--- src/rtl/alu_pipe.sv ---
// -----------------------------------------------------------------------------
// alu_pipe
//   Two-stage pipelined ALU with eight opcodes over WIDTH-bit operands.
//   Stage 1 captures the accepted operand beat. Stage 2 computes the result and
//   the registered {N,V,C,Z} status flags and presents them downstream.
//   The latency is fixed and the pipeline accepts one beat per cycle.
//
//   Handshake (both sides): a beat transfers on a rising edge where
//   valid && ready are both high. The producer holds valid and the payload
//   stable until the transfer. in_ready is a combinational function of v1 and
//   out_ready, so a full pipe with a draining consumer still accepts a new
//   beat in the same cycle.
//
//   Optional feature: define ALU_ACC_EN to add an accumulator. When acc_sel is
//   captured high, operand A is the result of the previous beat instead of x.
//   Without the macro, acc_sel is ignored.
//
// Ports
//   aclk, aresetn         clock (rising edge), asynchronous active-low reset
//   in_valid / in_ready   operand beat handshake
//   x, y, opcode, acc_sel operand beat payload
//   out_valid / out_ready result beat handshake
//   result, status        registered result and {N,V,C,Z}
// -----------------------------------------------------------------------------
module alu_pipe #(
  parameter int WIDTH = 13
) (
  input  logic             aclk,
  input  logic             aresetn,
  input  logic             in_valid,
  output logic             in_ready,
  input  logic [WIDTH-1:0] x,
  input  logic [WIDTH-1:0] y,
  input  logic [2:0]       opcode,
  input  logic             acc_sel,
  output logic             out_valid,
  input  logic             out_ready,
  output logic [WIDTH-1:0] result,
  output logic [3:0]       status
);

  localparam int SHW = $clog2(WIDTH);

  typedef enum logic [2:0] {
    OP_ADD = 3'd0,
    OP_SUB = 3'd1,
    OP_AND = 3'd2,
    OP_OR  = 3'd3,
    OP_XOR = 3'd4,
    OP_SHL = 3'd5,
    OP_SHR = 3'd6,
    OP_MUL = 3'd7
  } op_e;

  // Stage 1 registers
  logic             v1_q, v1_d;
  logic [WIDTH-1:0] x1_q, x1_d;
  logic [WIDTH-1:0] y1_q, y1_d;
  logic [2:0]       op1_q, op1_d;

  // Stage 2 registers
  logic             out_valid_q, out_valid_d;
  logic [WIDTH-1:0] result_q, result_d;
  logic [3:0]       status_q, status_d;

  logic adv1, adv2;

`ifdef ALU_ACC_EN
  logic             sel1_q, sel1_d;
  logic [WIDTH-1:0] acc_q, acc_d;
`else
  logic unused_acc_sel;
  assign unused_acc_sel = acc_sel;
`endif

  // Datapath intermediates
  logic [WIDTH-1:0]   op_a, op_b;
  logic [WIDTH:0]     sum_w, diff_w;
  logic [2*WIDTH-1:0] prod_w;
  logic [WIDTH:0]     shl_w, shr_w;
  logic [SHW-1:0]     shamt;
  logic               shift_big;
  logic [WIDTH-1:0]   calc_res;
  logic               calc_c, calc_v;

  // Stage 2 advances when empty or when its beat is being taken; stage 1
  // advances when empty or when stage 2 advances.
  always_comb begin
    adv2     = !out_valid_q || out_ready;
    adv1     = !v1_q || adv2;
    in_ready = adv1;
  end

  // Stage 1 next state
  always_comb begin
    v1_d  = v1_q;
    x1_d  = x1_q;
    y1_d  = y1_q;
    op1_d = op1_q;
`ifdef ALU_ACC_EN
    sel1_d = sel1_q;
`endif
    if (adv1) begin
      v1_d = in_valid;
      if (in_valid) begin
        x1_d  = x;
        y1_d  = y;
        op1_d = opcode;
`ifdef ALU_ACC_EN
        sel1_d = acc_sel;
`endif
      end
    end
  end

  // Stage 2 combinational ALU
  always_comb begin
`ifdef ALU_ACC_EN
    op_a = sel1_q ? acc_q : x1_q;
`else
    op_a = x1_q;
`endif
    op_b   = y1_q;
    sum_w  = {1'b0, op_a} + {1'b0, op_b};
    // Bit WIDTH of the difference is the unsigned borrow.
    diff_w = {1'b0, op_a} - {1'b0, op_b};
    prod_w = {{WIDTH{1'b0}}, op_a} * {{WIDTH{1'b0}}, op_b};
    shamt     = op_b[SHW-1:0];
    shift_big = (op_b >= WIDTH'(WIDTH));
    // The extra bit catches the last bit shifted out; it stays 0 for a zero shift.
    shl_w  = {1'b0, op_a} << shamt;
    shr_w  = {op_a, 1'b0} >> shamt;

    calc_res = '0;
    calc_c   = 1'b0;
    calc_v   = 1'b0;
    case (op_e'(op1_q))
      OP_ADD: begin
        calc_res = sum_w[WIDTH-1:0];
        calc_c   = sum_w[WIDTH];
        calc_v   = (op_a[WIDTH-1] == op_b[WIDTH-1]) &&
                   (sum_w[WIDTH-1] != op_a[WIDTH-1]);
      end
      OP_SUB: begin
        calc_res = diff_w[WIDTH-1:0];
        calc_c   = diff_w[WIDTH];
        calc_v   = (op_a[WIDTH-1] != op_b[WIDTH-1]) &&
                   (diff_w[WIDTH-1] != op_a[WIDTH-1]);
      end
      OP_AND: calc_res = op_a & op_b;
      OP_OR:  calc_res = op_a | op_b;
      OP_XOR: calc_res = op_a ^ op_b;
      OP_SHL: begin
        if (!shift_big) begin
          calc_res = shl_w[WIDTH-1:0];
          calc_c   = shl_w[WIDTH];
        end
      end
      OP_SHR: begin
        if (!shift_big) begin
          calc_res = shr_w[WIDTH:1];
          calc_c   = shr_w[0];
        end
      end
      OP_MUL: begin
        calc_res = prod_w[WIDTH-1:0];
        calc_c   = |prod_w[2*WIDTH-1:WIDTH];
      end
      default: begin
        calc_res = '0;
      end
    endcase
  end

  // Stage 2 next state
  always_comb begin
    out_valid_d = out_valid_q;
    result_d    = result_q;
    status_d    = status_q;
`ifdef ALU_ACC_EN
    acc_d = acc_q;
`endif
    if (adv2) begin
      out_valid_d = v1_q;
      if (v1_q) begin
        result_d = calc_res;
        status_d = {calc_res[WIDTH-1], calc_v, calc_c, (calc_res == '0)};
`ifdef ALU_ACC_EN
        acc_d = calc_res;
`endif
      end
    end
  end

  always_ff @(posedge aclk or negedge aresetn) begin
    if (!aresetn) begin
      v1_q        <= 1'b0;
      x1_q        <= '0;
      y1_q        <= '0;
      op1_q       <= '0;
      out_valid_q <= 1'b0;
      result_q    <= '0;
      status_q    <= '0;
`ifdef ALU_ACC_EN
      sel1_q <= 1'b0;
      acc_q  <= '0;
`endif
    end else begin
      v1_q        <= v1_d;
      x1_q        <= x1_d;
      y1_q        <= y1_d;
      op1_q       <= op1_d;
      out_valid_q <= out_valid_d;
      result_q    <= result_d;
      status_q    <= status_d;
`ifdef ALU_ACC_EN
      sel1_q <= sel1_d;
      acc_q  <= acc_d;
`endif
    end
  end

  assign out_valid = out_valid_q;
  assign result    = result_q;
  assign status    = status_q;

endmodule
--- config.mk ---
export PLATFORM = ihp-sg13g2
export DESIGN_NAME = alu_pipe
export DESIGN_NICKNAME = d
export VERILOG_FILES = /design/src/rtl/alu_pipe.sv
export SDC_FILE = /design/constraint.sdc
export NUM_CORES = 1
export LEC_CHECK = 0
export BUFFER_PORTS_ARGS = -buffer_cell sg13g2_buf_2
export CORE_ASPECT_RATIO = 0.9
export CORE_MARGIN = 25
export CORE_UTILIZATION = 55
export CTS_BUF_LIST = sg13g2_buf_2
export DETAILED_ROUTE_END_ITERATION = 8
export PLACE_DENSITY = 0.78
export SYNTH_ARGS = -nofsm -noshare
export SYNTH_HDL_FRONTEND = slang
export SYNTH_SLANG_ARGS = --single-unit
--- constraint.sdc ---
create_clock -name aclk -period 6.05 [get_ports aclk]
set_input_delay 1.21 -clock aclk [delete_from_list [all_inputs] [get_ports aclk]]
set_output_delay 1.21 -clock aclk [all_outputs]
set_load 0.05 [all_outputs]
==> impl_metrics.ini, run 1 <==
[place]
preCtsSetupSlack_ns = 1.26
dpl-instance-area_um2 = 21300
dpl.hpwl_um = 40300
io_buffers = 51
place.gp.congestion = 0.551

[synth]
synth_mux_area_share_pct = 5.91
synth_top_area_share_pct = 14.0
synth_common_cells = 327 x nand2_1, 215 x o21ai_1, 211 x xnor2_1
synth_area_leaders = xnor2_1 14%, nand2_1 11%, dfrbpq_1 11%
ys_warn_count = 1
ys_seq_area_share_pct = 10.5
synthSimpleGateAreaFrac_pct = 31.2
ys.flop_type = dfrbpq_1
syn_avg_cell_area_um2 = 11.2
synth_compound_area_share_pct = 22.1
synthCells = 1948
post-synth-top-count-cell = nand2_1
synth_cell_types = 38
yosys.area.top_type = xnor2_1
synth_comb_area_leader = simple AND/OR/NAND/NOR gates
synthesis.area_um2 = 21900
synthXorXnorAreaFrac_pct = 18.8
syn_nets = 1982
synth-seq-cells = 47

[grt]
grtUsageTotal_pct = 9.87
antenna_found_initial = 0
grt_pass1_wl_um = 76400
grt_pass1_vias = 12400
grt_max_degree = 9
overflow = 0

[timing]
hold_viol_final = 0
finalSetupViolCount = 0
tightest_slew_ns = 0.709
max_freq_mhz = 207
drv_slew = 0
post-route-period-util_pct = 80.0
clock_skew_ns = 0.0295
fanout_violations = 0
setup_slack_ns = 1.21
period_minus_slack_ns = 4.84
grt_setup_unrepaired = no
slew_headroom_pct = 71.7
finalSetupTns_ns = 0

[run]
drv_cap = 0

[floorplanning]
std_cell_rows = 49
die_h_um = 239
start_util_pct = 56.3
ios = 53
die-area_um2 = 62300
die_w_um = 260
nWellTaps = 0
core_um2 = 38900

[detailed_routing]
detail-route-antenna-nets = 0
drc = 0
wl_per_cell_um = 24.5
vias_per_cell = 6.66
routed-wl-metal4_um = 2950
dr.pass1.iters = 5
wl_um = 48200
wl_metal3_um = 21800
num_vias = 13100
drtIter0Drc = 1013
wl_metal2_um = 23200

[worst_setup_path]
arrival_ns = 4.97
crit_fanout = 8
path_class = flop to flop
cp-end-kind = flop
crit_required_ns = 6.19
setup.worst_path.start_class = flop

[cells_and_area]
fillCellCount = 2366
syn2layout_area_growth_pct = -2.42
insertedDiodeCount = 0
nets = 2002
drive_gt1_share_pct = 4.12
design_area_um2 = 21400

[cts]
cts_resized = 0
numCtsBuffers = 9
clock-sinks = 47
clk_pin_slew_ns = 0.09
clk_latency_ns = 0.29
cts_tree = done
postCtsSetupRepairBufs = 0
hold_buffers = 0
cts.htree.levels = 3
clockRootBuffer = buf_2
clock_path_buffers = 2

[worst_hold_path]
hp-class = flop to flop

[outcome]
status = completed
==> critical path: stages (launching register included) <==
cell and delay, ns:
dfrbpq_1 0.26, buf_1 0.15, buf_1 0.13, buf_1 0.19, buf_1 0.18, nand2_1 0.13, a21o_1 0.14, o21ai_1 0.09
xnor2_1 0.30, xor2_1 0.20, xnor2_1 0.12, xnor2_1 0.15, xnor2_1 0.17, or2_1 0.15, nand3_1 0.04, nand3_1 0.25
a221oi_1 0.28, nand4_1 0.16, nand4_1 0.14, a21oi_2 0.12, nor3_1 0.15, a221oi_1 0.18, o21ai_1 0.34, a21oi_2 0.12
a221oi_1 0.17, a21oi_1 0.11, xor2_1 0.12, a221oi_1 0.16
==> final timing paths <==
check	slack [ns]	startpoint	end	depth (start not counted)
min reg2reg	0.30	status[0]	status[0]	2
max reg2reg	1.21	op_b[3]	status[1]	27
min	0.30	status[0]	status[0]	2
max	1.21	op_b[3]	status[1]	27
max in group asynchronous	4.21	aresetn	op_a[5]	4
min in group asynchronous	1.13	aresetn	result[0]	1
==> state kept, by name, summed over array words and instances (netlist names) <==
name	flops
op_a	13
result	13
v1_q	1
op_b	13
out_valid	1
status	3
op1_q	3
==> cell families (layout without fill, tap and decap cells) <==
group,after synthesis,in the layout
AO/OA/AOI/OAI,482,482
XOR/XNOR,283,283
buffers and inverters,252,271
flip-flops,47,47
multiplexers,68,68
AND/OR/NAND/NOR,816,816
==> per-stage QoR <==
stage	std cells	hold slack [ns]	utilization [%]
after floorplan	1948	0.285	-
after global placement	1957	0.273	54.7
after detailed placement	1957	0.276	54.7
after CTS	1967	0.301	55.0
after global routing	1967	0.315	55.0
final	1967	0.299	55.0
==> placed cells by master (no fill, tap or decap), types with 6 or more instances in the layout <==
master	instances
and2_1	49
buf_2	60
nand2b_1	54
a21oi_1	136
o21ai_1	215
xnor2_1	211
nand3b_1	16
and3_1	6
nand4_1	35
a221oi_1	35
mux2_1	65
or3_1	6
a22oi_1	49
buf_1	157
nor2b_1	33
or2_1	39
nand2_1	327
nor3_1	34
a21o_1	39
nand3_1	49
dfrbpq_1	47
nor4_1	11
inv_1	54
nor2_1	140
xor2_1	72
a21oi_2	8
==> per-layer routing <==
metal	share of wire [%]	global-route usage, %
Metal5	0.35	0.0933
Metal3	45	16.3
Metal2	48	23.7
Metal4	6.1	0.165
==> area by class of cell <==
class	instances	area, µm²	area share [%]
clock buffers	9	81.6	0.382
clock inverters	1	5.44	0.0255
inverters	53	288	1.35
multi-input cells	1649	17100	80.0
flip-flops and latches	47	2300	10.8
repair buffers	208	1600	7.50
Power of run 1 is not shown: default switching activity piles up to over one toggle a cycle in this logic, so the estimate is an artifact.
==> run 2: changes to the inputs <==
--- a/config.mk
+++ b/config.mk
@@ -5,13 +5,14 @@
 export SDC_FILE = /design/constraint.sdc
 export NUM_CORES = 1
 export LEC_CHECK = 0
+export ABC_AREA = 1
 export BUFFER_PORTS_ARGS = -buffer_cell sg13g2_buf_2
 export CORE_ASPECT_RATIO = 0.9
 export CORE_MARGIN = 25
 export CORE_UTILIZATION = 55
 export CTS_BUF_LIST = sg13g2_buf_2
 export DETAILED_ROUTE_END_ITERATION = 8
-export PLACE_DENSITY = 0.78
+export PLACE_DENSITY = 0.79
 export SYNTH_ARGS = -nofsm -noshare
 export SYNTH_HDL_FRONTEND = slang
 export SYNTH_SLANG_ARGS = --single-unit
==> constraint.sdc (replaced) <==
create_clock -name aclk -period 4.7 [get_ports aclk]
set_input_delay 0.94 -clock aclk [delete_from_list [all_inputs] [get_ports aclk]]
set_output_delay 0.94 -clock aclk [all_outputs]
set_load 0.05 [all_outputs]
==> impl_metrics.ini, run 2 <==
[timing]
fanout_violations = 0
drv_slew = 0
post-route-period-util_pct = 81.8
grt_setup_unrepaired = no
slew_headroom_pct = 73.1
period_minus_slack_ns = 3.84
finalSetupViolCount = 0
clock_skew_ns = 0.0279
hold_viol_final = 0
max_freq_mhz = 260
tightest_slew_ns = 0.675
finalSetupTns_ns = 0

[synth]
synth_common_cells = 316 x nand2_1, 233 x inv_1, 179 x a21oi_1
yosys.area.top_type = dfrbpq_1
synthCells = 1833
ys_seq_area_share_pct = 12.0
syn_nets = 1867
synth_area_leaders = dfrbpq_1 12%, nand2_1 12%, xnor2_1 12%
ys.flop_type = dfrbpq_1
ys_warn_count = 1
syn_avg_cell_area_um2 = 10.5
synthesis.area_um2 = 19200
synth_top_area_share_pct = 12.0
synth-seq-cells = 47
synth_cell_types = 36
post-synth-top-count-cell = nand2_1

[floorplanning]
nWellTaps = 0
die-area_um2 = 56200
ios = 53
std_cell_rows = 46
start_util_pct = 56.4
die_w_um = 247
die_h_um = 227
core_um2 = 34100

[place]
place.gp.congestion = 0.569
dpl.hpwl_um = 35200
io_buffers = 51

[outcome]
status = completed

[worst_setup_path]
crit_required_ns = 4.85
crit_fanout = 7
arrival_ns = 3.99
slowest_delay_ns = 0.28
setup.worst_path.start_class = flop
cp-end-kind = flop
path_class = flop to flop
path_common_cell = xnor2_1
cp_slowest_cell = dfrbpq_1

[detailed_routing]
vias_per_cell = 5.95
wl_per_cell_um = 21.7
detail-route-antenna-nets = 0
dr.pass1.iters = 5
wl_um = 41100
drc = 0
num_vias = 11300
drtIter0Drc = 817

[cts]
clk_pin_slew_ns = 0.08
clock_path_buffers = 2
postCtsSetupRepairBufs = 0
clock-sinks = 47
cts_resized = 0
clockRootBuffer = buf_2
numCtsBuffers = 9
cts.htree.levels = 3
hold_buffers = 0
cts_tree = done
clk_latency_ns = 0.28

[grt]
grt_max_degree = 9
grt_pass1_wl_um = 66200
antenna_found_initial = 0
overflow = 0
grtUsageTotal_pct = 9.58
grt_pass1_vias = 10900

[cells_and_area]
nets = 1929
final_cell_mix = 316 x nand2_1, 234 x inv_1, 179 x a21oi_1
insertedDiodeCount = 0
final_common_cell = nand2_1
fillCellCount = 2093
syn2layout_area_growth_pct = -0.717
drive_gt1_share_pct = 8.71

[worst_hold_path]
hp-class = flop to flop

[run]
drv_cap = 0
run 2: cell count changes in the layout (fill, tap and decap cells not counted), sizes merged, moves of 49 or more:
cell   previous run  this run
buf             217       152
o21ai           215       102
nand3            49       101
nand2           330       388
mux2             65        16
inv              54       241
xnor2           211       158
run 2: metrics by stage:
stage	hold slack [ns]	setup WS (ns)	util, %	instances	cell area (µm²)
2_1_floorplan	0.275	1.76	-	1833	19200
3_3_place_gp	0.278	0.948	55.7	1884	19000
3_5_place_dp	0.285	0.879	55.7	1884	19000
4_1_cts	0.312	0.843	56.0	1894	19100
5_1_grt	0.321	0.368	56.0	1894	19100
6_report	0.307	0.857	56.0	1894	19100
run 2: final timing paths:
path                            from    endpoint  slack [ns]  depth (start not counted)
setup / recovery             op_a[6]   status[1]        0.86                         33
hold / removal             status[2]   status[2]        0.31                          2
setup reg to reg             op_a[6]   status[1]        0.86                         33
hold reg to reg            status[2]   status[2]        0.31                          2
max in group asynchronous    aresetn    op1_q[0]        3.06                          4
min in group asynchronous    aresetn  result[11]        0.86                          1
run 2: logic make-up (layout without fill, tap and decap cells):
family | Yosys count | count (layout) | synth area share (%)
compound gates | 342 | 342 | 17.2
simple gates | 848 | 848 | 36.7
flops | 47 | 47 | 12.0
buf+inv | 332 | 393 | 13.9
xor+xnor | 248 | 248 | 18.7
mux | 16 | 16 | 1.51
run 2: area by class of cell:
| class | count | area [µm²] | share of cell area (%) |
|---|---|---|---|
| Multi-Input combinational cell | 1454 | 14300 | 74.6 |
| Sequential cell | 47 | 2300 | 12.1 |
| Inverter | 240 | 1330 | 6.94 |
| Timing Repair Buffer | 143 | 1130 | 5.92 |
| Clock buffer | 9 | 81.6 | 0.427 |
| Clock inverter | 1 | 5.44 | 0.0285 |
run 2: routing by layer:
metal,track usage [%],up-vias,wire length [µm]
Metal1,-,5944,-
Metal4,0.217,15,2400
Metal5,0.0550,-,196
Metal3,16.1,416,18700
Metal2,22.7,4892,19800
run 2: critical path: cells and delay by family, from the launching register on:
kind                   cells  cell delay (ns)
AND/OR/NAND/NOR           18             1.41
XOR/XNOR                   9             1.21
buffers and inverters      3             0.54
AO/OA/AOI/OAI              3             0.30
flip-flops                 1             0.28
Power of run 2 is left out for the same reason.
==> run 3: changes to the inputs <==
--- a/config.mk
+++ b/config.mk
@@ -5,14 +5,14 @@
 export SDC_FILE = /design/constraint.sdc
 export NUM_CORES = 1
 export LEC_CHECK = 0
-export ABC_AREA = 1
+export ABC_AREA = 0
 export BUFFER_PORTS_ARGS = -buffer_cell sg13g2_buf_2
 export CORE_ASPECT_RATIO = 0.9
 export CORE_MARGIN = 25
 export CORE_UTILIZATION = 55
 export CTS_BUF_LIST = sg13g2_buf_2
 export DETAILED_ROUTE_END_ITERATION = 8
-export PLACE_DENSITY = 0.79
+export PLACE_DENSITY = 0.81
 export SYNTH_ARGS = -nofsm -noshare
 export SYNTH_HDL_FRONTEND = slang
 export SYNTH_SLANG_ARGS = --single-unit
==> constraint.sdc (replaced) <==
create_clock -name aclk -period 3.5 [get_ports aclk]
set_input_delay 0.7 -clock aclk [delete_from_list [all_inputs] [get_ports aclk]]
set_output_delay 0.7 -clock aclk [all_outputs]
set_load 0.05 [all_outputs]
==> impl_metrics.ini, run 3 (synthesized netlist as in run 1, its figures left out) <==
[cts]
clock_path_buffers = 2
cts.htree.levels = 3
cts_tree = done
clk_pin_slew_ns = 0.12
numCtsBuffers = 9
clockRootBuffer = buf_2
clock-sinks = 47
clk_latency_ns = 0.32

[worst_hold_path]
hp-class = flop to flop
whs_path_depth = 2

[timing]
post-route-period-util_pct = 116
max_freq_mhz = 246
fanout_violations = 0
clock_skew_ns = 0.0492
setup_slack_ns = -0.559
period_minus_slack_ns = 4.06
hold_viol_final = 0
hold_ws_ns = 0.300
tightest_slew_ns = 0.652
drv_slew = 0
finalSetupViolCount = 1
slew_headroom_pct = 74.0
grt_setup_unrepaired = yes

[worst_setup_path]
path_common_cell = a221oi_1
slowest_delay_ns = 0.25
r2r_cells = 30
setup.worst_path.start_class = flop
cp_slowest_cell = dfrbpq_2
crit_fanout = 5
crit_required_ns = 3.63
path_class = flop to flop
cp-end-kind = flop
arrival_ns = 4.19

[cells_and_area]
drive_gt1_share_pct = 8.35
insertedDiodeCount = 0
nets = 2491
stdcell_count = 2456
final_cell_mix = 551 x buf_1, 323 x nand2_1, 215 x o21ai_1
syn2layout_area_growth_pct = 16.8
fillCellCount = 2043
final_common_cell = buf_1
ff_latch_area_um2 = 2330
multi_input_area_um2 = 17200

[detailed_routing]
wl_um = 54400
num_vias = 15200
drtIter0Drc = 1390
vias_per_cell = 6.20
dr.pass1.iters = 5
drc = 0
detail-route-antenna-nets = 0
wl_per_cell_um = 22.1

[floorplanning]
std_cell_rows = 49
die_w_um = 260
die_h_um = 239
ios = 53
start_util_pct = 56.3
die-area_um2 = 62300
nWellTaps = 0
core_um2 = 38900

[run]
drv_cap = 0

[place]
dpl.cell_count = 2390
io_buffers = 51
dpl.hpwl_um = 44600
preCtsSetupSlack_ns = -0.594
place.gp.congestion = 0.579

[grt]
grtUsageTotal_pct = 11.1
grt_max_degree = 9
grt_pass1_vias = 14000
antenna_found_initial = 0
overflow = 0
grt_pass1_wl_um = 86200

[outcome]
violations = negative setup slack
status = finished with violations
-- run 3: metrics by stage --
step	cell area (µm²)	TNS, ns	utilization (%)
floorplan	21900	0	-
global placement	24800	-0.352	63.9
detailed placement	24800	-0.594	63.9
CTS	25300	-0.400	65.1
global route	25600	-0.954	65.8
finish	25600	-0.559	65.8
-- run 3: final cells by class --
type	count	area share (%)
multi-input combinational	1649	67.1
timing repair buffer	697	22.3
clock inverter	1	0.0213
clock buffer	9	0.319
inverter	53	1.13
sequential	47	9.10
-- run 3: path summary, 6_finish.rpt --
path	from	to	slack, ns
max in group asynchronous	aresetn	op_b[6]	2.11
min in group asynchronous	aresetn	op_b[11]	0.64
worst min-delay path	status[0]	status[0]	0.30
worst max register to register	op_a[2]	status[1]	-0.56
worst min register to register	status[0]	status[0]	0.30
worst max-delay path	op_a[2]	status[1]	-0.56
-- run 3: worst max-delay path: cells and delay by family (launching register included) --
kind	cells	cell delay (ns)
AO/OA/AOI/OAI	13	1.53
buffers and inverters	7	0.79
flip-flops	1	0.25
AND/OR/NAND/NOR	4	0.34
XOR/XNOR	5	0.73
multiplexers	1	0.22
-- run 3: what timing repair did --
item | CTS | global route
hold buffers | 0 | 0
endpoints found under the hold margin | 0 | 0
pin swaps | 46 | 57
gates resized for setup | 36 | 23
endpoints found under the setup margin | 2 | 3
setup buffers | 31 | 29
-- run 3: routing by layer --
layer	up-vias	GRT usage, %	routed length, µm
Metal5	-	0	207
Metal4	22	0.618	4680
Metal3	836	17.0	22900
Metal2	6772	28.1	26600
Metal1	7603	-	-
Power of run 3 is left out for the same reason.
